--- src/rtl/mux_pkg.sv ---
// Shared constants for the registered N:1 stream multiplexer.
package mux_pkg;
  localparam logic MODE_FIXED = 1'b0;
  localparam logic MODE_RR    = 1'b1;
endpackage

--- src/rtl/rr_arbiter.sv ---
// Combinational round-robin arbiter: searches ptr+1, ptr+2, ... modulo N for the first request.
module rr_arbiter #(
  parameter int unsigned N = 4,
  localparam int unsigned SEL_W = $clog2(N)
) (
  input  logic [N-1:0]     req,
  input  logic [SEL_W-1:0] ptr,
  output logic [N-1:0]     grant,
  output logic [SEL_W-1:0] grant_idx
);

  logic        found;
  int unsigned idx;

  always_comb begin
    grant     = '0;
    grant_idx = '0;
    found     = 1'b0;
    idx       = 0;
    // k = N wraps back to ptr itself, so a lone requester at ptr is re-granted
    for (int unsigned k = 1; k <= N; k++) begin
      idx = (32'(ptr) + k) % N;
      if (!found && req[idx]) begin
        found      = 1'b1;
        grant[idx] = 1'b1;
        grant_idx  = SEL_W'(idx);
      end
    end
  end

endmodule

--- src/rtl/mux_nto1_rr_reg.sv ---
// N-input stream mux with valid/ready per channel, fixed or round-robin selection,
// and a one-entry registered output stage.
module mux_nto1_rr_reg
  import mux_pkg::*;
#(
  parameter int unsigned WIDTH = 4,
  parameter int unsigned N = 4,
  localparam int unsigned SEL_W = $clog2(N)
) (
  input  logic                 clk,
  input  logic                 rst,
  input  logic [N*WIDTH-1:0]   in_data,
  input  logic [N-1:0]         in_valid,
  output logic [N-1:0]         in_ready,
  input  logic                 mode,
  input  logic [SEL_W-1:0]     sel,
  output logic [WIDTH-1:0]     out_data,
  output logic                 out_valid,
  input  logic                 out_ready,
  output logic [SEL_W-1:0]     out_ch
);

  logic [SEL_W-1:0] rr_ptr;
  logic [N-1:0]     rr_grant;
  logic [SEL_W-1:0] rr_idx;
  logic [N-1:0]     fixed_grant;
  logic [N-1:0]     grant;
  logic [SEL_W-1:0] grant_idx;
  logic [WIDTH-1:0] grant_data;
  logic             load_en;
  logic             xfer;

  rr_arbiter #(
    .N(N)
  ) u_arb (
    .req      (in_valid),
    .ptr      (rr_ptr),
    .grant    (rr_grant),
    .grant_idx(rr_idx)
  );

  // Out-of-range sel grants nothing, so the output starves.
  always_comb begin
    fixed_grant = '0;
    if (32'(sel) < N) fixed_grant[sel] = in_valid[sel];
  end

  assign grant     = (mode == MODE_RR) ? rr_grant : fixed_grant;
  assign grant_idx = (mode == MODE_RR) ? rr_idx : sel;
  assign load_en   = !out_valid || out_ready;
  assign in_ready  = grant & {N{load_en && !rst}};
  assign xfer      = |(in_valid & in_ready);

  always_comb begin
    grant_data = '0;
    for (int unsigned i = 0; i < N; i++) begin
      if (grant[i]) grant_data = in_data[i*WIDTH +: WIDTH];
    end
  end

  always_ff @(posedge clk or posedge rst) begin
    if (rst) begin
      out_valid <= 1'b0;
      out_data  <= '0;
      out_ch    <= '0;
      rr_ptr    <= SEL_W'(N - 1);
    end else if (xfer) begin
      out_valid <= 1'b1;
      out_data  <= grant_data;
      out_ch    <= grant_idx;
      if (mode == MODE_RR) rr_ptr <= grant_idx;
    end else if (out_ready) begin
      out_valid <= 1'b0;
    end
  end

endmodule
--- config.mk ---
export PLATFORM = asap7
export DESIGN_NAME = mux_nto1_rr_reg
export DESIGN_NICKNAME = d
export VERILOG_FILES = /design/src/rtl/mux_pkg.sv /design/src/rtl/rr_arbiter.sv /design/src/rtl/mux_nto1_rr_reg.sv
export SDC_FILE = /design/constraint.sdc
export NUM_CORES = 1
export LEC_CHECK = 0
export ABC_CLOCK_PERIOD_IN_PS = 340
export BUFFER_PORTS_ARGS = -buffer_cell BUFx3_ASAP7_75t_R
export CAP_MARGIN = 15
export CELL_PAD_IN_SITES_DETAIL_PLACEMENT = 2
export CELL_PAD_IN_SITES_GLOBAL_PLACEMENT = 2
export CORE_ASPECT_RATIO = 0.75
export CORE_MARGIN = 1
export CORE_UTILIZATION = 30
export CORNER = BC
export CTS_CLUSTER_DIAMETER = 50
export CTS_CLUSTER_SIZE = 12
export DETAILED_ROUTE_END_ITERATION = 12
export PLACE_DENSITY_LB_ADDON = 0.1
export SYNTH_ARGS = -nofsm -noshare
export SYNTH_HDL_FRONTEND = slang
export SYNTH_SLANG_ARGS = --single-unit
--- constraint.sdc ---
# times in ps, capacitances in fF
create_clock -name clk -period 340 [get_ports clk]
set_clock_uncertainty 15 [all_clocks]
set_input_delay 68 -clock clk [delete_from_list [all_inputs] [get_ports clk]]
set_output_delay 68 -clock clk [all_outputs]
set_load 0.5 [all_outputs]
--- asap7_excerpts/config.mk ---
# From asap7/config.mk (excerpt)
# A value set with ?= is a default, which the design's own settings replace.
export DONT_USE_CELLS          = *x1p*_ASAP7* *xp*_ASAP7*
export DONT_USE_CELLS          += SDF* ICG*
export IO_PLACER_H             ?= M4
export IO_PLACER_V             ?= M5
export PLACE_DENSITY ?= 0.60
export MIN_ROUTING_LAYER       ?= M2
export MIN_CLK_ROUTING_LAYER   ?= M4
export MAX_ROUTING_LAYER       ?= M7
--- asap7_excerpts/tech.lef ---
# From asap7/lef/asap7_tech_1x_201209.lef (excerpt)
LAYER M1
  TYPE ROUTING ;
  DIRECTION VERTICAL ;
  PITCH 0.036 ;
  WIDTH 0.018 ;
END M1
LAYER M2
  TYPE ROUTING ;
  DIRECTION HORIZONTAL ;
  WIDTH 0.018 ;
  PITCH 0.045 0.036 ;
END M2
LAYER M3
  TYPE ROUTING ;
  DIRECTION VERTICAL ;
  PITCH 0.036 ;
  WIDTH 0.018 ;
END M3
LAYER M4
  TYPE ROUTING ;
  DIRECTION HORIZONTAL ;
  PITCH 0.048 ;
  WIDTH 0.024 ;
END M4
LAYER M5
  TYPE ROUTING ;
  DIRECTION VERTICAL ;
  PITCH 0.048 ;
  WIDTH 0.024 ;
END M5
LAYER M6
  TYPE ROUTING ;
  DIRECTION HORIZONTAL ;
  PITCH 0.064 ;
  WIDTH 0.032 ;
END M6
LAYER M7
  TYPE ROUTING ;
  DIRECTION VERTICAL ;
  PITCH 0.064 ;
  WIDTH 0.032 ;
  TYPE ROUTING ;
  DIRECTION VERTICAL ;
END M7
# From asap7/lef/asap7sc7p5t_28_R_1x_220121a.lef (excerpt)
SITE asap7sc7p5t
  CLASS CORE ;
  SIZE 0.054 BY 0.270 ;
END asap7sc7p5t
--- asap7_excerpts/setRC.tcl ---
# From asap7/setRC.tcl (excerpt)
# kohm/um and fF/um, for estimates until the routed wires are extracted.
set_layer_rc -layer M2 -resistance 4.62311E-02 -capacitance 1.84542E-01
set_layer_rc -layer M3 -resistance 3.63251E-02 -capacitance 1.53955E-01
set_layer_rc -layer M4 -resistance 2.03083E-02 -capacitance 1.89434E-01
set_layer_rc -layer M5 -resistance 1.93005E-02 -capacitance 1.71593E-01
set_layer_rc -layer M6 -resistance 1.18619E-02 -capacitance 1.76146E-01
set_layer_rc -layer M7 -resistance 1.25311E-02 -capacitance 1.47030E-01
set_wire_rc -signal -resistance 3.23151E-02 -capacitance 1.73323E-01
set_wire_rc -clock -resistance 5.13971E-02 -capacitance 1.44549E-01
--- asap7_excerpts/cells.lib ---
/* Excerpt of the cell library that the flow read, with its values unchanged. Cells: for some kinds
   of gate, the type with the most total area after synthesis (run 1). Some cells of the worst setup
   path after layout (run 1) are included. Delay tables are given for some arcs of that path, cut to
   the rows and columns near its slews and loads. Of an arc's conditions, only those that set its
   delay on the path are kept. Further tables are examples, with their first few index points only.
   All files have the units and conditions of the first. Other cells, attributes and tables are
   omitted. */
/* asap7/lib/NLDM/asap7sc7p5t_AO_RVT_FF_nldm_211120.lib.gz */
library (asap7sc7p5t_AO_RVT_FF_nldm_211120) {
  delay_model : table_lookup;
  capacitive_load_unit (1,ff);
  leakage_power_unit : "1pW";
  time_unit : "1ps";
  voltage_unit : "1V";
  nom_temperature : 0;
  nom_voltage : 0.77;
  operating_conditions (PVT_0P77V_0C) {
    process : 1;
    temperature : 0;
    voltage : 0.77;
  }
  lu_table_template (delay_template_7x7_x1) {
    variable_1 : input_net_transition;
    variable_2 : total_output_net_capacitance;
  }
  power_lut_template (power_template_7x7_x1) {
    variable_1 : input_transition_time;
    variable_2 : total_output_net_capacitance;
  }
  cell (AO221x1_ASAP7_75t_R) {
    area : 0.1458;
    pin (Y) {
      direction : output;
      function : "(A1 * A2) + (B1 * B2) + (C)";
      timing () {
        related_pin : "C";
        timing_sense : positive_unate;
        timing_type : combinational;
        when : "(A1 * !A2 * B1 * !B2)";
        cell_fall (delay_template_7x7_x1) {
          index_1 ("5, 10");
          index_2 ("5.76, 11.52, 23.04");
          values ( \
            "35.2134, 48.896, 75.6456", \
            "36.3468, 50.0355, 76.7738" \
          );
        }
      }
    }
    pin (A1) {
      direction : input;
      capacitance : 0.524398;
    }
    pin (A2) {
      direction : input;
      capacitance : 0.490212;
    }
    pin (B1) {
      direction : input;
      capacitance : 0.570435;
    }
    pin (B2) {
      direction : input;
      capacitance : 0.537586;
    }
    pin (C) {
      direction : input;
      capacitance : 0.534412;
    }
  }
  cell (AOI22x1_ASAP7_75t_R) {
    area : 0.1458;
    leakage_power () {
      value : 122.703;
    }
    pin (Y) {
      direction : output;
      function : "(!A1 * !B1) + (!A1 * !B2) + (!A2 * !B1) + (!A2 * !B2)";
      internal_power () {
        related_pin : "B2";
        when : "(!A1 * !A2 * B1)";
        rise_power (power_template_7x7_x1) {
          index_1 ("5, 10");
          index_2 ("0.72, 1.44, 2.88");
          values ( \
            "0.582733, 0.590136, 0.597546", \
            "0.571042, 0.578656, 0.587168" \
          );
        }
      }
    }
    pin (A1) {
      direction : input;
      capacitance : 1.19891;
    }
    pin (A2) {
      direction : input;
      capacitance : 1.33496;
    }
    pin (B1) {
      direction : input;
      capacitance : 1.10319;
    }
    pin (B2) {
      direction : input;
      capacitance : 1.24856;
    }
  }
}
/* asap7/lib/NLDM/asap7sc7p5t_INVBUF_RVT_FF_nldm_220122.lib.gz */
library (asap7sc7p5t_INVBUF_RVT_FF_nldm_211120) {
  lu_table_template (delay_template_7x7_x1) {
    variable_1 : input_net_transition;
    variable_2 : total_output_net_capacitance;
  }
  cell (BUFx3_ASAP7_75t_R) {
    area : 0.08748;
    pin (Y) {
      direction : output;
      function : "A";
      timing () {
        related_pin : "A";
        timing_sense : positive_unate;
        timing_type : combinational;
        cell_fall (delay_template_7x7_x1) {
          index_1 ("5, 10, 20");
          index_2 ("1.44, 2.88");
          values ( \
            "12.1753, 13.7857", \
            "13.7892, 15.4008", \
            "16.8735, 18.4813" \
          );
        }
      }
    }
    pin (A) {
      direction : input;
      capacitance : 0.693513;
    }
  }
  cell (INVx1_ASAP7_75t_R) {
    area : 0.04374;
    leakage_power () {
      value : 32.6162;
    }
    pin (Y) {
      direction : output;
      function : "!A";
      timing () {
        related_pin : "A";
        timing_sense : negative_unate;
        timing_type : combinational;
        cell_fall (delay_template_7x7_x1) {
          index_1 ("40, 80");
          index_2 ("1.44, 2.88, 5.76");
          values ( \
            "13.0167, 18.6943, 27.2499", \
            "16.525, 24.021, 35.6269" \
          );
        }
      }
    }
    pin (A) {
      direction : input;
      capacitance : 0.683716;
    }
  }
}
/* asap7/lib/NLDM/asap7sc7p5t_OA_RVT_FF_nldm_211120.lib.gz */
library (asap7sc7p5t_OA_RVT_FF_nldm_211120) {
  cell (OA21x2_ASAP7_75t_R) {
    area : 0.10206;
    leakage_power () {
      value : 118.393;
    }
    pin (Y) {
      direction : output;
      function : "(A1 * B) + (A2 * B)";
    }
    pin (A1) {
      direction : input;
      capacitance : 0.618357;
    }
    pin (A2) {
      direction : input;
      capacitance : 0.64849;
    }
    pin (B) {
      direction : input;
      capacitance : 0.636321;
    }
  }
}
/* asap7/lib/NLDM/asap7sc7p5t_SIMPLE_RVT_FF_nldm_211120.lib.gz */
library (asap7sc7p5t_SIMPLE_RVT_FF_nldm_250407) {
  lu_table_template (delay_template_7x7) {
    variable_1 : input_net_transition;
    variable_2 : total_output_net_capacitance;
  }
  cell (AND2x2_ASAP7_75t_R) {
    area : 0.08748;
    pin (Y) {
      direction : output;
      function : "(A * B)";
      timing () {
        related_pin : "A";
        timing_sense : positive_unate;
        timing_type : combinational;
        cell_fall (delay_template_7x7) {
          index_1 ("20, 40");
          index_2 ("1.44, 2.88");
          values ( \
            "19.8157, 22.0731", \
            "25.0816, 27.4386" \
          );
        }
      }
    }
    pin (A) {
      direction : input;
      capacitance : 0.565527;
    }
    pin (B) {
      direction : input;
      capacitance : 0.577011;
    }
  }
  cell (AND3x1_ASAP7_75t_R) {
    area : 0.08748;
    cell_leakage_power : 64.4823;
    leakage_power () {
      value : 64.4823;
    }
    pin (Y) {
      direction : output;
      function : "(A * B * C)";
    }
    pin (A) {
      direction : input;
      capacitance : 0.653322;
    }
    pin (B) {
      direction : input;
      capacitance : 0.612447;
    }
    pin (C) {
      direction : input;
      capacitance : 0.645417;
    }
  }
}
/* asap7/lib/NLDM/asap7sc7p5t_SEQ_RVT_FF_nldm_220123.lib */
library (asap7sc7p5t_SEQ_RVT_FF_nldm_220123) {
  power_lut_template (passive_power_template_7x1) {
    variable_1 : input_transition_time;
  }
  cell (DFFASRHQNx1_ASAP7_75t_R) {
    area : 0.37908;
    leakage_power () {
      value : 190.671;
    }
    pin (QN) {
      direction : output;
      function : "IQN";
    }
    pin (CLK) {
      direction : input;
      capacitance : 0.503152;
      internal_power () {
        when : "(!D * !RESETN * !SETN * !QN)";
        rise_power (passive_power_template_7x1) {
          index_1 ("5, 10, 20");
          values ( \
            "0.3345, 0.32966, 0.324972" \
          );
        }
      }
    }
    pin (D) {
      direction : input;
      capacitance : 0.623429;
    }
    pin (RESETN) {
      direction : input;
      capacitance : 0.802909;
    }
    pin (SETN) {
      direction : input;
      capacitance : 1.16446;
    }
    ff (IQN,IQNN) {
      clear : "!SETN";
      clocked_on : "CLK";
      next_state : "!D";
      preset : "!RESETN";
    }
  }
}
# After elaboration in Yosys (flattened, before gate mapping)
# Index checks and enable logic that the tools add are counted.
[word_totals] reg_bits=9 out_inout_bits=11
[classes] add_sub_neg=4 magnitude_cmp=10 n_mux=39 bitwise_logic=6 reduce_logical=18
[op_table] op="two-way mux 4 bit" count=9
[op_table] op="< comparator 2 x 3 -> 1 bit, second input constant" count=5
[op_table] op="two-way mux 1 bit" count=15
[op_table] op="AND 4 bit" count=3
[op_table] op="bitwise OR 4 bit" count=3
[op_table] op="binary-select mux 1 bit (select 2 bit)" count=5
[op_table] op="demux 1 bit (select 2 bit)" count=5
[op_table] op="greater-or-equal comparator 2 x 1 -> 1 bit, second input constant" count=5
[op_table] op="two-way mux 2 bit" count=5
[op_table] op="logical AND 1 bit" count=9
[op_table] op="zero test 1 bit" count=5
[op_table] op="adder 2 x 1 -> 2 bit, second input constant" count=2
[op_table] op="adder 2 bit, second input constant" count=2
[op_table] op="OR reduction 4 bit" count=1
[op_table] op="AND reduction 2 bit" count=1
[op_table] op="nonzero test 2 bit" count=1
[op_table] op="logical OR 1 bit" count=1

# Longest topological paths before layout
# Gate-level depths: netlist (run 1).
[logic_depth] word_depth=18 depth_mapped=9

# Cells and area by module
# A second synthesis (run 1) with hierarchy kept.
[hier_totals] cells_unflattened=119 area_unflattened_um2=14.201
[by_module_without_submodules] module="mux_nto1_rr_reg" instances=1 cells_per_inst=86 area_per_inst_um2=10.920 seq_area_each_um2=3.412
[by_module_without_submodules] module="rr_arbiter" instances=1 cells_per_inst=33 area_per_inst_um2=3.280 seq_area_each_um2=0.000

# Worst setup path after synthesis (run 1)
# Ideal clock, no wire load.
[synth_path] path_kind="input-to-reg" from="input port mode" to="register rr_ptr[1]" setup_ps=14.9 arrival_time_ps=260.0 required_time_ps=310.1 slack_ps=50.2 stages=9 path_buffers=2 path_cell_list="BUFx6f -> AND2x4 -> OA211x2 -> AO221x1 -> BUFx6f -> OR5x1 -> OAI21x1 -> OR3x1 -> AO32x2"
[synth_between] elab_chain_cells=5 elab_cells_between_ends=6 cone_classes="2 x mux; 2 x bitwise; 2 x reduce/logical"
[synth_lines] element="start: declaration" line="mux_nto1_rr_reg.sv:15" rtl="input logic mode,"
[synth_lines] element="two-way mux 4 bit" line="mux_nto1_rr_reg.sv:48" rtl="assign grant = (mode == MODE_RR) ? rr_grant : fixed_grant;"
[synth_lines] element="AND 4 bit" line="mux_nto1_rr_reg.sv:51" rtl="assign in_ready = grant & {N{load_en && !rst}};"
[synth_lines] element="AND 4 bit" line="mux_nto1_rr_reg.sv:52" rtl="assign xfer = |(in_valid & in_ready);"
[synth_lines] element="OR reduction 4 bit" line="mux_nto1_rr_reg.sv:52"
[synth_lines] element="AND reduction 2 bit (no source line)"
[synth_lines] element="end signal: assignment" line="mux_nto1_rr_reg.sv:66" rtl="rr_ptr <= SEL_W'(N - 1);"
[synth_lines] element="end signal: assignment" line="mux_nto1_rr_reg.sv:71" rtl="if (mode == MODE_RR) rr_ptr <= grant_idx;"
[synth_lines] element="end: declaration" line="mux_nto1_rr_reg.sv:23" rtl="logic [SEL_W-1:0] rr_ptr;"
# Parallel ways exist; a longest one is shown, timed or not.
# A chain may end at the register's enable or synchronous reset.

# Worst setup path after layout (run 1)
[layout_path] from="register rr_ptr[1]" to="output port in_ready[0]"
[layout_between] elab_chain_cells=15 elab_cells_between_ends=50 cone_classes="4 x add/sub; 8 x order compare; 24 x mux; 4 x bitwise; 10 x reduce/logical"
[layout_lines] element="parallel branches: the longest is 12 deep, another holds < comparator 2 x 3 -> 1 bit"
[layout_lines] element="two-way mux 4 bit *" line="rr_arbiter.sv:23" rtl="if (!found && req[idx]) begin"
[layout_lines] element="two-way mux 4 bit *" line="mux_nto1_rr_reg.sv:48"
[layout_lines] element="AND 4 bit *" line="mux_nto1_rr_reg.sv:51"
[layout_lines] element="end: declaration" line="mux_nto1_rr_reg.sv:14" rtl="output logic [N-1:0] in_ready,"
# Every way passes the cells marked *. The select of a mux whose other input is x is not followed.

# Cells and area after synthesis (run 1), for the excerpt's cell types
[synth_cell_usage] cell_type="DFFASRHQNx1" count=9 total_area_um2=3.412
[synth_cell_usage] cell_type="AOI22x1" count=9 total_area_um2=1.312
[synth_cell_usage] cell_type="AND3x1" count=11 total_area_um2=0.962
[synth_cell_usage] cell_type="AND2x2" count=8 total_area_um2=0.700
[synth_cell_usage] cell_type="INVx1" count=14 total_area_um2=0.612
[synth_cell_usage] cell_type="OA21x2" count=5 total_area_um2=0.510
[synth_cell_usage] cell_type="AO221x1" count=3 total_area_um2=0.437
[synth_cell_usage] cell_type="BUFx3" count=3 total_area_um2=0.262
[synth_cell_usage] cell_type="types not in the excerpt (19)" count=48 total_area_um2=4.928
[synth_cell_usage] cell_type="all cells" count=110 total_area_um2=13.137

# Worst setup path after layout (run 1), arc by arc
# Loads are pin plus wire capacitance. Wire resistance can move a delay away from a plain table lookup.
[layout_launch] path_kind="reg-to-output" launch_clk_at_ps=28.3
[layout_path_arcs] cell_type="DFFASRHQNx1" arc="CLK->QN" edge_in_out="rise->rise" input_wire_delay_ps=0.0 input_slew_ps=12.5 load_fF=11.15 arc_delay_ps=72.4 t_out_ps=100.8
[layout_path_arcs] cell_type="INVx1" arc="A->Y" edge_in_out="rise->fall" input_wire_delay_ps=1.7 input_slew_ps=78.1 load_fF=4.03 arc_delay_ps=28.1 t_out_ps=130.6
[layout_path_arcs] cell_type="OA211x2" arc="A1->Y" edge_in_out="fall->fall" input_wire_delay_ps=0.5 input_slew_ps=38.4 load_fF=0.63 arc_delay_ps=27.7 t_out_ps=158.8
[layout_path_arcs] cell_type="AO221x1" arc="C->Y" edge_in_out="fall->fall" input_wire_delay_ps=0.0 input_slew_ps=9.1 load_fF=6.27 arc_delay_ps=37.1 t_out_ps=195.9
[layout_path_arcs] cell_type="AND2x2" arc="A->Y" edge_in_out="fall->fall" input_wire_delay_ps=0.4 input_slew_ps=37.0 load_fF=2.03 arc_delay_ps=25.2 t_out_ps=221.5
[layout_path_arcs] cell_type="BUFx3" arc="A->Y" edge_in_out="fall->fall" input_wire_delay_ps=0.2 input_slew_ps=9.7 load_fF=0.77 arc_delay_ps=12.9 t_out_ps=234.6
[layout_capture] arrival_time_ps=234.7 required_time_ps=257.0 slack_ps=22.3

==> results.py, run 1 <==
metrics = {
    "run_status": {
        "status": "complete, no violations",
    },
    "floorplanning": {
        "fp.dieH_um": 7.730,
        "initial_core_util": 0.3195,
        "core-area_um2": 41.12,
        "rows": 20,
        "die_x_um": 9.640,
        "die_area_um2": 74.52,
        "io_pins": 37,
    },
    "routing": {
        "initial_drt_markers": 33,
        "wl_per_cell_um": 1.933,
        "route.detailed.drc": 0,
        "remaining_antenna_violation_count": 0,
        "drt_wl_total_um": 373,
        "drt-pass1-iter-count": 2,
        "route.vias.total": 1227,
        "detail_route.vias_per_cell": 6.358,
    },
    "worst_setup_path": {
        "slowest_cell_on_crit_path": "DFFASRHQNx1_ASAP7_75t_R",
        "timing.critical_path.from": "rr_ptr[1]",
        "worstSetupPathType": "reg -> out",
        "crit_path_max_fo": 12,
        "worst_setup_path_endpoint": "in_ready[0]",
        "timing.rr.start": "rr_ptr[1]",
        "worst-endpoint-arrival_ps": 235,
        "regToRegSetupSlack_ps": 46,
        "worst_setup_path_end_kind": "output pin",
        "critical_path.cell_chain": "INVx1 > OA211x2 > AO221x1 > AND2x2 > BUFx3",
        "startpoint_kind_of_the_worst_setup_timing_path": "flip-flop",
        "critical-path-max-stage-delay_ps": 72,
        "count_of_cells_along_the_worst_register_to_register_path": 7,
        "worstReg2RegEnd": "out_ch[1]",
        "cp_data_required_time_ps": 257,
    },
    "placement": {
        "port_buffers": 36,
        "place.gp.congestion": 0.5412,
        "dp_hpwl_um": 317.6,
        "post-place-ws_ps": 49.00,
    },
    "clock_tree": {
        "cts_buffers": 3,
        "ctsHtreeMaxLevel": 1,
        "cts.sink_count": 9,
        "cts_buffer_depth": 2,
        "post-cts-setup-buffer-count": 0,
        "clk_transition_reported_paths_ps": 12,
        "clk-insertion-delay-late_ps": 29,
        "clockRootBuffer": "BUFx2_ASAP7_75t_R",
        "cts-hold-fix-buffers": 0,
        "cts-resized-gates": 0,
        "tritoncts": "done",
    },
    "yosys": {
        "postSynthAreaPerCell_um2": 0.1194,
        "synthCells": 110,
        "yosys.cell_types.count": 27,
        "synth_area_um2": 13.14,
        "ys_seq_area_frac": 0.2597,
        "yosys_warnings": 1,
        "postSynthRegisterBits": 9,
    },
    "layout": {
        "finish.net_count": 180,
        "mostFrequentLayoutCells": "BUFx3_ASAP7_75t_R (38), INVx1_ASAP7_75t_R (14), AO21x1_ASAP7_75t_R (11), AND3x1_ASAP7_75t_R (11)",
        "commonest_non_fill_non_tap_cell_in_the_layout": "BUFx3_ASAP7_75t_R",
        "antenna_cells": 0,
        "post_route_cells_drive_above_1_share": 0.4118,
        "syn2layout_area_growth_pct": 33.07,
    },
    "grt": {
        "grt_pass1_wl_um": 599,
        "grt_overflow": 0,
        "vias_in_the_first_global_route": 1231,
        "grt_max_degree": 14,
        "all_layer_global_routing_usage": 0.06466,
    },
    "worst_hold_path": {
        "timing.hold.worst.class": "reg -> reg",
    },
    "sta": {
        "max-slew-margin-rel": 0.7380,
        "final-setup-viol-count": 0,
        "crit_path_setup_slack_layout_ps": 22.30,
        "rsz_0062_raised_after_global_routing": "no",
        "timing.fmax_mhz": 3148,
        "fin_crit_sh": 0.9344,
        "report.final.hold_viol_count": 0,
        "finalMaxSlewViolations": 0,
        "period_needed_ps": 317.7,
        "final.setup.tns_ps": 0,
        "worst_pin_slew_ps": 83.83,
    },
    "flow_run": {
        "number_of_maximum_capacitance_constraint_violations": 0,
    },
    "power_and_ir_drop": {
        "power_density_nw_per_um2": 14820,
        "switching_share": 0.3916,
        "leakage_uw": 0.009707,
        "clock_power_share": 0.112,
        "switching_pwr_uw": 101.4,
        "share_of_total_power_in_sequential_cells": 0.362,
        "fraction_of_power_consumed_by_combinational_cells": 0.526,
        "cell_internal_pwr_uw": 157.6,
        "vdd_ir_drop_max_mv": 2.603,
    },
}
[cell type report]
class	count	area, µm²
tie cells	9	0.3937
clock buffers	4	0.2916
fillers	280	23.63
repair buffers	38	3.324
flip-flops and latches	9	3.412
multi-input cells	77	8.165
inverters	16	0.7290
well taps	40	1.166
[kinds of logic (layout without fill, tap and decap cells)]
family                 Yosys count  in the layout  synth area share
flip-flops                       9              9            0.2597
AND/OR/NAND/NOR                 34             34            0.2375
other                            1              9          0.003330
AO/OA/AOI/OAI                   43             43            0.3840
buffers and inverters           23             58            0.1154
[synthesized netlist by cell type]
cell / instances / share of area
INVx1_ASAP7_75t_R: 14 / 0.047
AND3x1_ASAP7_75t_R: 11 / 0.073
AO21x1_ASAP7_75t_R: 11 / 0.073
AOI22x1_ASAP7_75t_R: 9 / 0.10
DFFASRHQNx1_ASAP7_75t_R: 9 / 0.26
AND2x2_ASAP7_75t_R: 8 / 0.053
AOI21x1_ASAP7_75t_R: 5 / 0.044
OA21x2_ASAP7_75t_R: 5 / 0.039
NOR2x1_ASAP7_75t_R: 4 / 0.027
AND4x1_ASAP7_75t_R: 3 / 0.023
AO221x1_ASAP7_75t_R: 3 / 0.033
AO32x1_ASAP7_75t_R: 3 / 0.027
BUFx3_ASAP7_75t_R: 3 / 0.020
OA211x2_ASAP7_75t_R: 3 / 0.027
BUFx4f_ASAP7_75t_R: 2 / 0.018
BUFx6f_ASAP7_75t_R: 2 / 0.022
INVx2_ASAP7_75t_R: 2 / 0.0089
NAND2x1_ASAP7_75t_R: 2 / 0.013
OAI21x1_ASAP7_75t_R: 2 / 0.018
OR3x1_ASAP7_75t_R: 2 / 0.013
AND2x4_ASAP7_75t_R: 1 / 0.011
AO32x2_ASAP7_75t_R: 1 / 0.010
AOI211x1_ASAP7_75t_R: 1 / 0.013
OR2x2_ASAP7_75t_R: 1 / 0.0067
OR4x1_ASAP7_75t_R: 1 / 0.0078
OR5x1_ASAP7_75t_R: 1 / 0.0089
TIEHIx1_ASAP7_75t_R: 1 / 0.0033
[how the worst min path moves through the flow]
stage | startpoint | end | slack (ps) | cells past startpoint
6_report | out_data[2] | out_data[2] | 26 | 1
5_1_grt | out_data[1] | out_data[1] | 28 | 1
4_1_cts | out_data[0] | out_data[0] | 26 | 1
3_5_place_dp | out_data[1] | out_data[1] | 26 | 1
3_3_place_gp | out_data[1] | out_data[1] | 26 | 1
2_1_floorplan | out_data[0] | out_data[0] | 23 | 1
[per-stage QoR]
stage	util	total power (µW)	instances	hold slack, ps	area [µm²]
finish	0.4252	259.0	193	25.58	17.48
detailed placement	0.4181	232.7	189	25.56	17.19
CTS	0.4252	261.3	193	26.16	17.48
floorplan	-	188.3	118	23.08	13.49
global route	0.4252	270.9	193	27.72	17.48
global placement	0.4181	231.6	189	25.65	17.19
[worst max-delay path, delay by kind of cell (launching register included)]
family	cells	cell delay [ps]
buffers and inverters	2	41
AO/OA/AOI/OAI	2	65
flip-flops	1	72
AND/OR/NAND/NOR	1	25
[per-layer routing]
layer | global-route usage | share of wire | routed length [µm] | up-vias
M1 | - | - | - | 476
M2 | 0.1562 | 0.42 | 156 | 666
M3 | 0.1131 | 0.43 | 159 | 63
M4 | 0.01528 | 0.086 | 32 | 22
M5 | 0.03475 | 0.064 | 24 | 0
M6 | 0 | 0 | 0 | 0
M7 | 0 | 0 | 0 | -
[flip-flops by register name (all words and copies together) (netlist names)]
name       cells
out_ch         2
out_data       4
out_valid      1
rr_ptr         2
[power by group through the flow]
stage	Clock (µW)	Sequential, µW	Combinational [µW]
after floorplan	0	80.8	107
after global placement	0	94.6	137
after detailed placement	0	94.7	138
after CTS	29.4	93.8	138
after global routing	31.1	95.9	144
final	29.0	93.8	136
Note: power is estimated with default switching activity, not from simulation.
==> inputs of run 2 (changes only) <==
--- a/config.mk
+++ b/config.mk
@@ -6,17 +6,17 @@
 export NUM_CORES = 1
 export LEC_CHECK = 0
 export ABC_CLOCK_PERIOD_IN_PS = 340
-export BUFFER_PORTS_ARGS = -buffer_cell BUFx3_ASAP7_75t_R
 export CAP_MARGIN = 15
 export CELL_PAD_IN_SITES_DETAIL_PLACEMENT = 2
 export CELL_PAD_IN_SITES_GLOBAL_PLACEMENT = 2
 export CORE_ASPECT_RATIO = 0.75
 export CORE_MARGIN = 1
-export CORE_UTILIZATION = 30
+export CORE_UTILIZATION = 37
 export CORNER = BC
 export CTS_CLUSTER_DIAMETER = 50
 export CTS_CLUSTER_SIZE = 12
 export DETAILED_ROUTE_END_ITERATION = 12
+export DONT_BUFFER_PORTS = 1
 export PLACE_DENSITY_LB_ADDON = 0.1
 export SYNTH_ARGS = -nofsm -noshare
 export SYNTH_HDL_FRONTEND = slang
==> run 2 against run 1 <==
  * Sequential cell count stayed put
  * First-iteration DRC count is 33% lower
  * Clock-buffer cell count stayed put
==> results.py, run 2 (same netlist as run 1, synthesis figures left out) <==
metrics = {
    "sta": {
        "rsz_0062_raised_after_global_routing": "no",
        "final-setup-viol-count": 0,
        "period_needed_ps": 292.5,
        "final.setup.tns_ps": 0,
        "finalMaxSlewViolations": 0,
        "fin_crit_sh": 0.8604,
        "worst_pin_slew_ps": 70.38,
        "max-slew-margin-rel": 0.7801,
        "timing.fmax_mhz": 3418,
        "report.final.hold_viol_count": 0,
    },
    "worst_setup_path": {
        "worstSetupPathType": "reg -> out",
        "worstPathBufferInverterCount": 1,
        "logic_depth_of_the_worst_setup_path_including_buffers": 5,
        "worst_setup_path_end_kind": "output pin",
        "startpoint_kind_of_the_worst_setup_timing_path": "flip-flop",
        "worst-endpoint-arrival_ps": 210,
        "crit_family": "simple AND/OR/NAND/NOR gates",
        "cp_data_required_time_ps": 257,
        "slowest_cell_on_crit_path": "DFFASRHQNx1_ASAP7_75t_R",
        "critical_path.cell_chain": "BUFx3 > AO21x1 > AO221x1 > AND3x1 > AND2x2",
        "critical-path-max-stage-delay_ps": 54,
        "count_of_cells_along_the_worst_register_to_register_path": 7,
        "crit_path_max_fo": 8,
    },
    "floorplanning": {
        "fp.dieH_um": 7.160,
        "rows": 18,
        "die_x_um": 8.880,
        "die_area_um2": 63.58,
        "initial_core_util": 0.3973,
        "core-area_um2": 33.07,
        "io_pins": 37,
    },
    "layout": {
        "post_route_cells_drive_above_1_share": 0.2373,
        "top_register": "out_data",
        "commonest_non_fill_non_tap_cell_in_the_layout": "INVx1_ASAP7_75t_R",
        "finalNonFillerCells": 154,
        "antenna_cells": 0,
        "finish.net_count": 145,
        "syn2layout_area_growth_pct": 10.10,
        "largest_register_ffs": 4,
        "mostFrequentLayoutCells": "INVx1_ASAP7_75t_R (14), AO21x1_ASAP7_75t_R (11), AND3x1_ASAP7_75t_R (11)",
        "biggestRegsByFlops": "out_data x4, out_ch x2, rr_ptr x2",
    },
    "clock_tree": {
        "clockRootBuffer": "BUFx2_ASAP7_75t_R",
        "ctsHtreeMaxLevel": 1,
        "post-cts-setup-buffer-count": 0,
        "clk_transition_reported_paths_ps": 16,
        "cts_buffer_depth": 2,
        "clk-insertion-delay-late_ps": 30,
        "cts.sink_count": 9,
        "cts-resized-gates": 0,
        "cts-hold-fix-buffers": 0,
        "cts_buffers": 3,
        "tritoncts": "done",
    },
    "routing": {
        "routed-wl-m4_um": 37,
        "drt_wl_total_um": 367,
        "drt-pass1-iter-count": 3,
        "initial_drt_markers": 22,
        "route.vias.total": 1143,
        "detail_route.vias_per_cell": 7.422,
        "wl_m3_um": 162,
        "route.detailed.drc": 0,
        "drt-m2-wl_um": 148,
        "wl_per_cell_um": 2.383,
        "remaining_antenna_violation_count": 0,
    },
    "placement": {
        "placed_cell_count": 150,
        "dp_hpwl_um": 304.8,
        "place.gp.congestion": 0.5128,
        "port_buffers": 0,
    },
    "flow_run": {
        "number_of_maximum_capacitance_constraint_violations": 0,
    },
    "power_and_ir_drop": {
        "leakage_uw": 0.007548,
        "power_density_nw_per_um2": 16950,
        "power_uw": 245.2,
        "vdd_ir_drop_max_mv": 2.413,
    },
    "run_status": {
        "status": "complete, no violations",
    },
    "worst_hold_path": {
        "timing.hold.worst.class": "in -> reg",
        "holdPathStages": 1,
    },
    "grt": {
        "grt_pass1_wl_um": 579,
        "vias_in_the_first_global_route": 1115,
        "all_layer_global_routing_usage": 0.07357,
        "grt_max_degree": 12,
        "grt_overflow": 0,
    },
}
[run 2: cell count changes in the layout (fill, tap and decap cells not counted), sizes merged]
| cell | change |
|---|---|
| BUF | -35 |
[run 2: path summary, 6_finish.rpt]
path / start / endpoint / slack (ps)
max in group asynchronous: rst / rr_ptr[1] / 252
worst max-delay path: rr_ptr[1] / in_ready[3] / 47
worst min register to register: out_data[1] / out_data[1] / 24
worst min-delay path: out_ready / out_valid / 16
worst max register to register: rr_ptr[1] / rr_ptr[1] / 72
min in group asynchronous: rst / out_ch[0] / 24
[run 2: report_power, final]
group          leakage, µW  internal, µW  switching (µW)
clock             0.000359          31.5            15.8
sequential         0.00106          65.8            16.4
combinational      0.00613          53.6            62.1
total              0.00755           151            94.3
[run 2: metal layers]
metal  global-route usage  part of all wire  vias up
M7                      0                 0        -
M6                      0                 0        0
M5                0.02034             0.049        0
M4                0.03281              0.10       20
M3                 0.1341              0.44       88
M2                 0.1731              0.40      629
M1                      -                 -      406
[run 2: cell type report]
type,count,area (µm²)
fill,230,18.60
multi-input combinational,77,8.165
sequential,9,3.412
tap,36,1.050
inverter,16,0.7290
clock buffer,4,0.4520
tie,9,0.3937
timing repair buffer,3,0.2624
[run 2: through the flow]
stage	util	hold slack [ps]	instance area [µm²]	setup WS [ps]
after floorplan	-	23.08	13.49	50.15
after detailed placement	0.4237	24.47	14.01	64.44
after global routing	0.4374	14.24	14.46	40.13
final	0.4374	15.61	14.46	47.46
after CTS	0.4374	15.05	14.46	47.72
after global placement	0.4237	24.17	14.01	67.43
==> inputs of run 3 (changes only) <==
--- a/config.mk
+++ b/config.mk
@@ -9,7 +9,7 @@
 export CAP_MARGIN = 15
 export CELL_PAD_IN_SITES_DETAIL_PLACEMENT = 2
 export CELL_PAD_IN_SITES_GLOBAL_PLACEMENT = 2
-export CORE_ASPECT_RATIO = 0.75
+export CORE_ASPECT_RATIO = 2
 export CORE_MARGIN = 1
 export CORE_UTILIZATION = 37
 export CORNER = BC
==> run 3 against run 2 <==
  * Global-route usage down 0.12 points
  * Setup slack lost 18 ps
  * Core utilization up 0.29 points
  * Cell count up 14%
  * Highest routed layer unchanged
  * Worst hold slack improved by 1.9 ps
  * Combinational power down 11%
  * Largest cell class unchanged
  * Clock-buffer cell count is the same
  * Sequential share of layout area fell by 0.58 points
  * Fmax fell by 5.7%
  * Sequential power grew 8.8%
  * Sequential cell count unchanged
  * Power shrank 9.3%
==> results.py, run 3 (same netlist as run 1, synthesis figures left out) <==
metrics = {
    "run_status": {
        "status": "complete, no violations",
    },
    "clock_tree": {
        "post-cts-setup-buffer-count": 0,
        "cts.sink_count": 9,
        "tritoncts": "done",
        "clk-insertion-delay-late_ps": 28,
        "clockRootBuffer": "BUFx2_ASAP7_75t_R",
        "ctsHtreeMaxLevel": 1,
        "cts-resized-gates": 0,
        "clk_transition_reported_paths_ps": 13,
        "cts_buffers": 3,
        "cts-hold-fix-buffers": 0,
        "cts_buffer_depth": 2,
    },
    "worst_setup_path": {
        "timing.critical_path.from": "rr_ptr[1]",
        "count_of_cells_along_the_worst_register_to_register_path": 7,
        "critical-path-max-stage-delay_ps": 70,
        "startpoint_kind_of_the_worst_setup_timing_path": "flip-flop",
        "critical_path.cell_chain": "INVx1 > AO221x1 > AND3x1 > AND2x2",
        "timing.rr.start": "rr_ptr[1]",
        "worstSetupPathType": "reg -> out",
        "slowest_cell_on_crit_path": "DFFASRHQNx1_ASAP7_75t_R",
        "worstReg2RegEnd": "rr_ptr[1]",
        "regToRegSetupSlack_ps": 35,
        "worst-endpoint-arrival_ps": 227,
        "crit_path_max_fo": 12,
        "cp_data_required_time_ps": 257,
        "worst_setup_path_endpoint": "in_ready[3]",
        "worst_setup_path_end_kind": "output pin",
    },
    "power_and_ir_drop": {
        "power_density_nw_per_um2": 14990,
        "vdd_ir_drop_max_mv": 2.392,
        "leakage_uw": 0.007179,
    },
    "sta": {
        "final.setup.tns_ps": 0,
        "final-setup-viol-count": 0,
        "report.final.hold_viol_count": 0,
        "max-slew-margin-rel": 0.7670,
        "finalMaxSlewViolations": 0,
        "final.hold.worst_slack_ps": 17.55,
        "worst_pin_slew_ps": 74.55,
        "period_needed_ps": 310.4,
        "fin_crit_sh": 0.9128,
        "rsz_0062_raised_after_global_routing": "no",
        "timing.fmax_mhz": 3222,
    },
    "grt": {
        "grt_max_degree": 13,
        "vias_in_the_first_global_route": 1126,
        "grt_pass1_wl_um": 570,
        "grt_overflow": 0,
        "all_layer_global_routing_usage": 0.07234,
    },
    "placement": {
        "placed_cell_area_um2": 14.54,
        "dp_hpwl_um": 318,
        "place.gp.congestion": 0.5534,
        "port_buffers": 0,
    },
    "layout": {
        "finish.net_count": 143,
        "biggestRegsByFlops": "out_data x4, out_ch x2, rr_ptr x2",
        "top_register": "out_data",
        "final_area_um2": 14.83,
        "nFillCells": 243,
        "antenna_cells": 0,
        "syn2layout_area_growth_pct": 12.87,
        "largest_register_ffs": 4,
        "mostFrequentLayoutCells": "INVx1_ASAP7_75t_R (14), AO21x1_ASAP7_75t_R (11), AND3x1_ASAP7_75t_R (11)",
        "post_route_cells_drive_above_1_share": 0.2241,
        "commonest_non_fill_non_tap_cell_in_the_layout": "INVx1_ASAP7_75t_R",
    },
    "floorplanning": {
        "core-area_um2": 33.68,
        "die_area_um2": 64.78,
        "initial_core_util": 0.3901,
        "fp.dieH_um": 10.43,
        "io_pins": 37,
        "rows": 30,
        "die_x_um": 6.213,
    },
    "routing": {
        "remaining_antenna_violation_count": 0,
        "wl_m3_um": 215,
        "drt_wl_total_um": 369,
        "routed-wl-m4_um": 23,
        "drt-pass1-iter-count": 2,
        "route.vias.total": 1126,
        "route.detailed.drc": 0,
        "initial_drt_markers": 19,
        "detail_route.vias_per_cell": 6.398,
        "drt-m2-wl_um": 102,
        "wl_per_cell_um": 2.097,
    },
    "flow_run": {
        "number_of_maximum_capacitance_constraint_violations": 0,
    },
    "worst_hold_path": {
        "timing.hold.worst.class": "in -> reg",
    },
}
[run 3: per-layer routing]
metal  share of wire  vias up  track usage
M2              0.28      642       0.1101
M5             0.076        0      0.04331
M4             0.062       21      0.01458
M6                 0        0            0
M7                 0        -            0
M3              0.58       61       0.1732
M1                 -      402            -
[run 3: area by class of cell]
class	instances	area [µm²]	area share
Tie cell	9	0.3937	0.02655
Clock buffer	4	0.2916	0.01967
Tap cell	60	1.750	0.1180
Multi-Input combinational cell	77	8.165	0.5506
Inverter	16	0.7290	0.04916
Sequential cell	9	3.412	0.2301
Timing Repair Buffer	1	0.08748	0.005900
[run 3: how the worst min path moves through the flow]
| stage | slack, ps | end | start | cells after the start |
|---|---|---|---|---|
| after global routing | 16 | out_valid | out_ready | 1 |
| after detailed placement | 24 | out_data[3] | out_data[3] | 1 |
| after global placement | 25 | out_data[3] | out_data[3] | 1 |
| after CTS | 17 | out_valid | out_ready | 1 |
| after floorplan | 23 | out_data[0] | out_data[0] | 1 |
| final | 18 | out_valid | out_ready | 1 |
[run 3: report_power, final]
group,internal [µW],total (µW),switching (µW)
clock network,15.6,29.5,14.0
registers,65.9,89.4,23.5
logic,50.2,103,53.2
total,132,222,90.6
[run 3: critical path, delay by kind of cell, from the launching register on]
kind                   cells  cell delay, ps
AO/OA/AOI/OAI              1              31
buffers and inverters      1              30
flip-flops                 1              70
AND/OR/NAND/NOR            2              64
[run 3: metrics by stage]
stage                     std cells    util  total power [µW]  setup slack [ps]
after floorplan                 118       -             188.3             50.15
after global placement          172  0.4316             193.7             41.05
after detailed placement        172  0.4316             194.5             37.09
after CTS                       176  0.4403             223.9             31.00
after global routing            176  0.4403             231.7             24.03
final                           176  0.4403             222.3             29.65
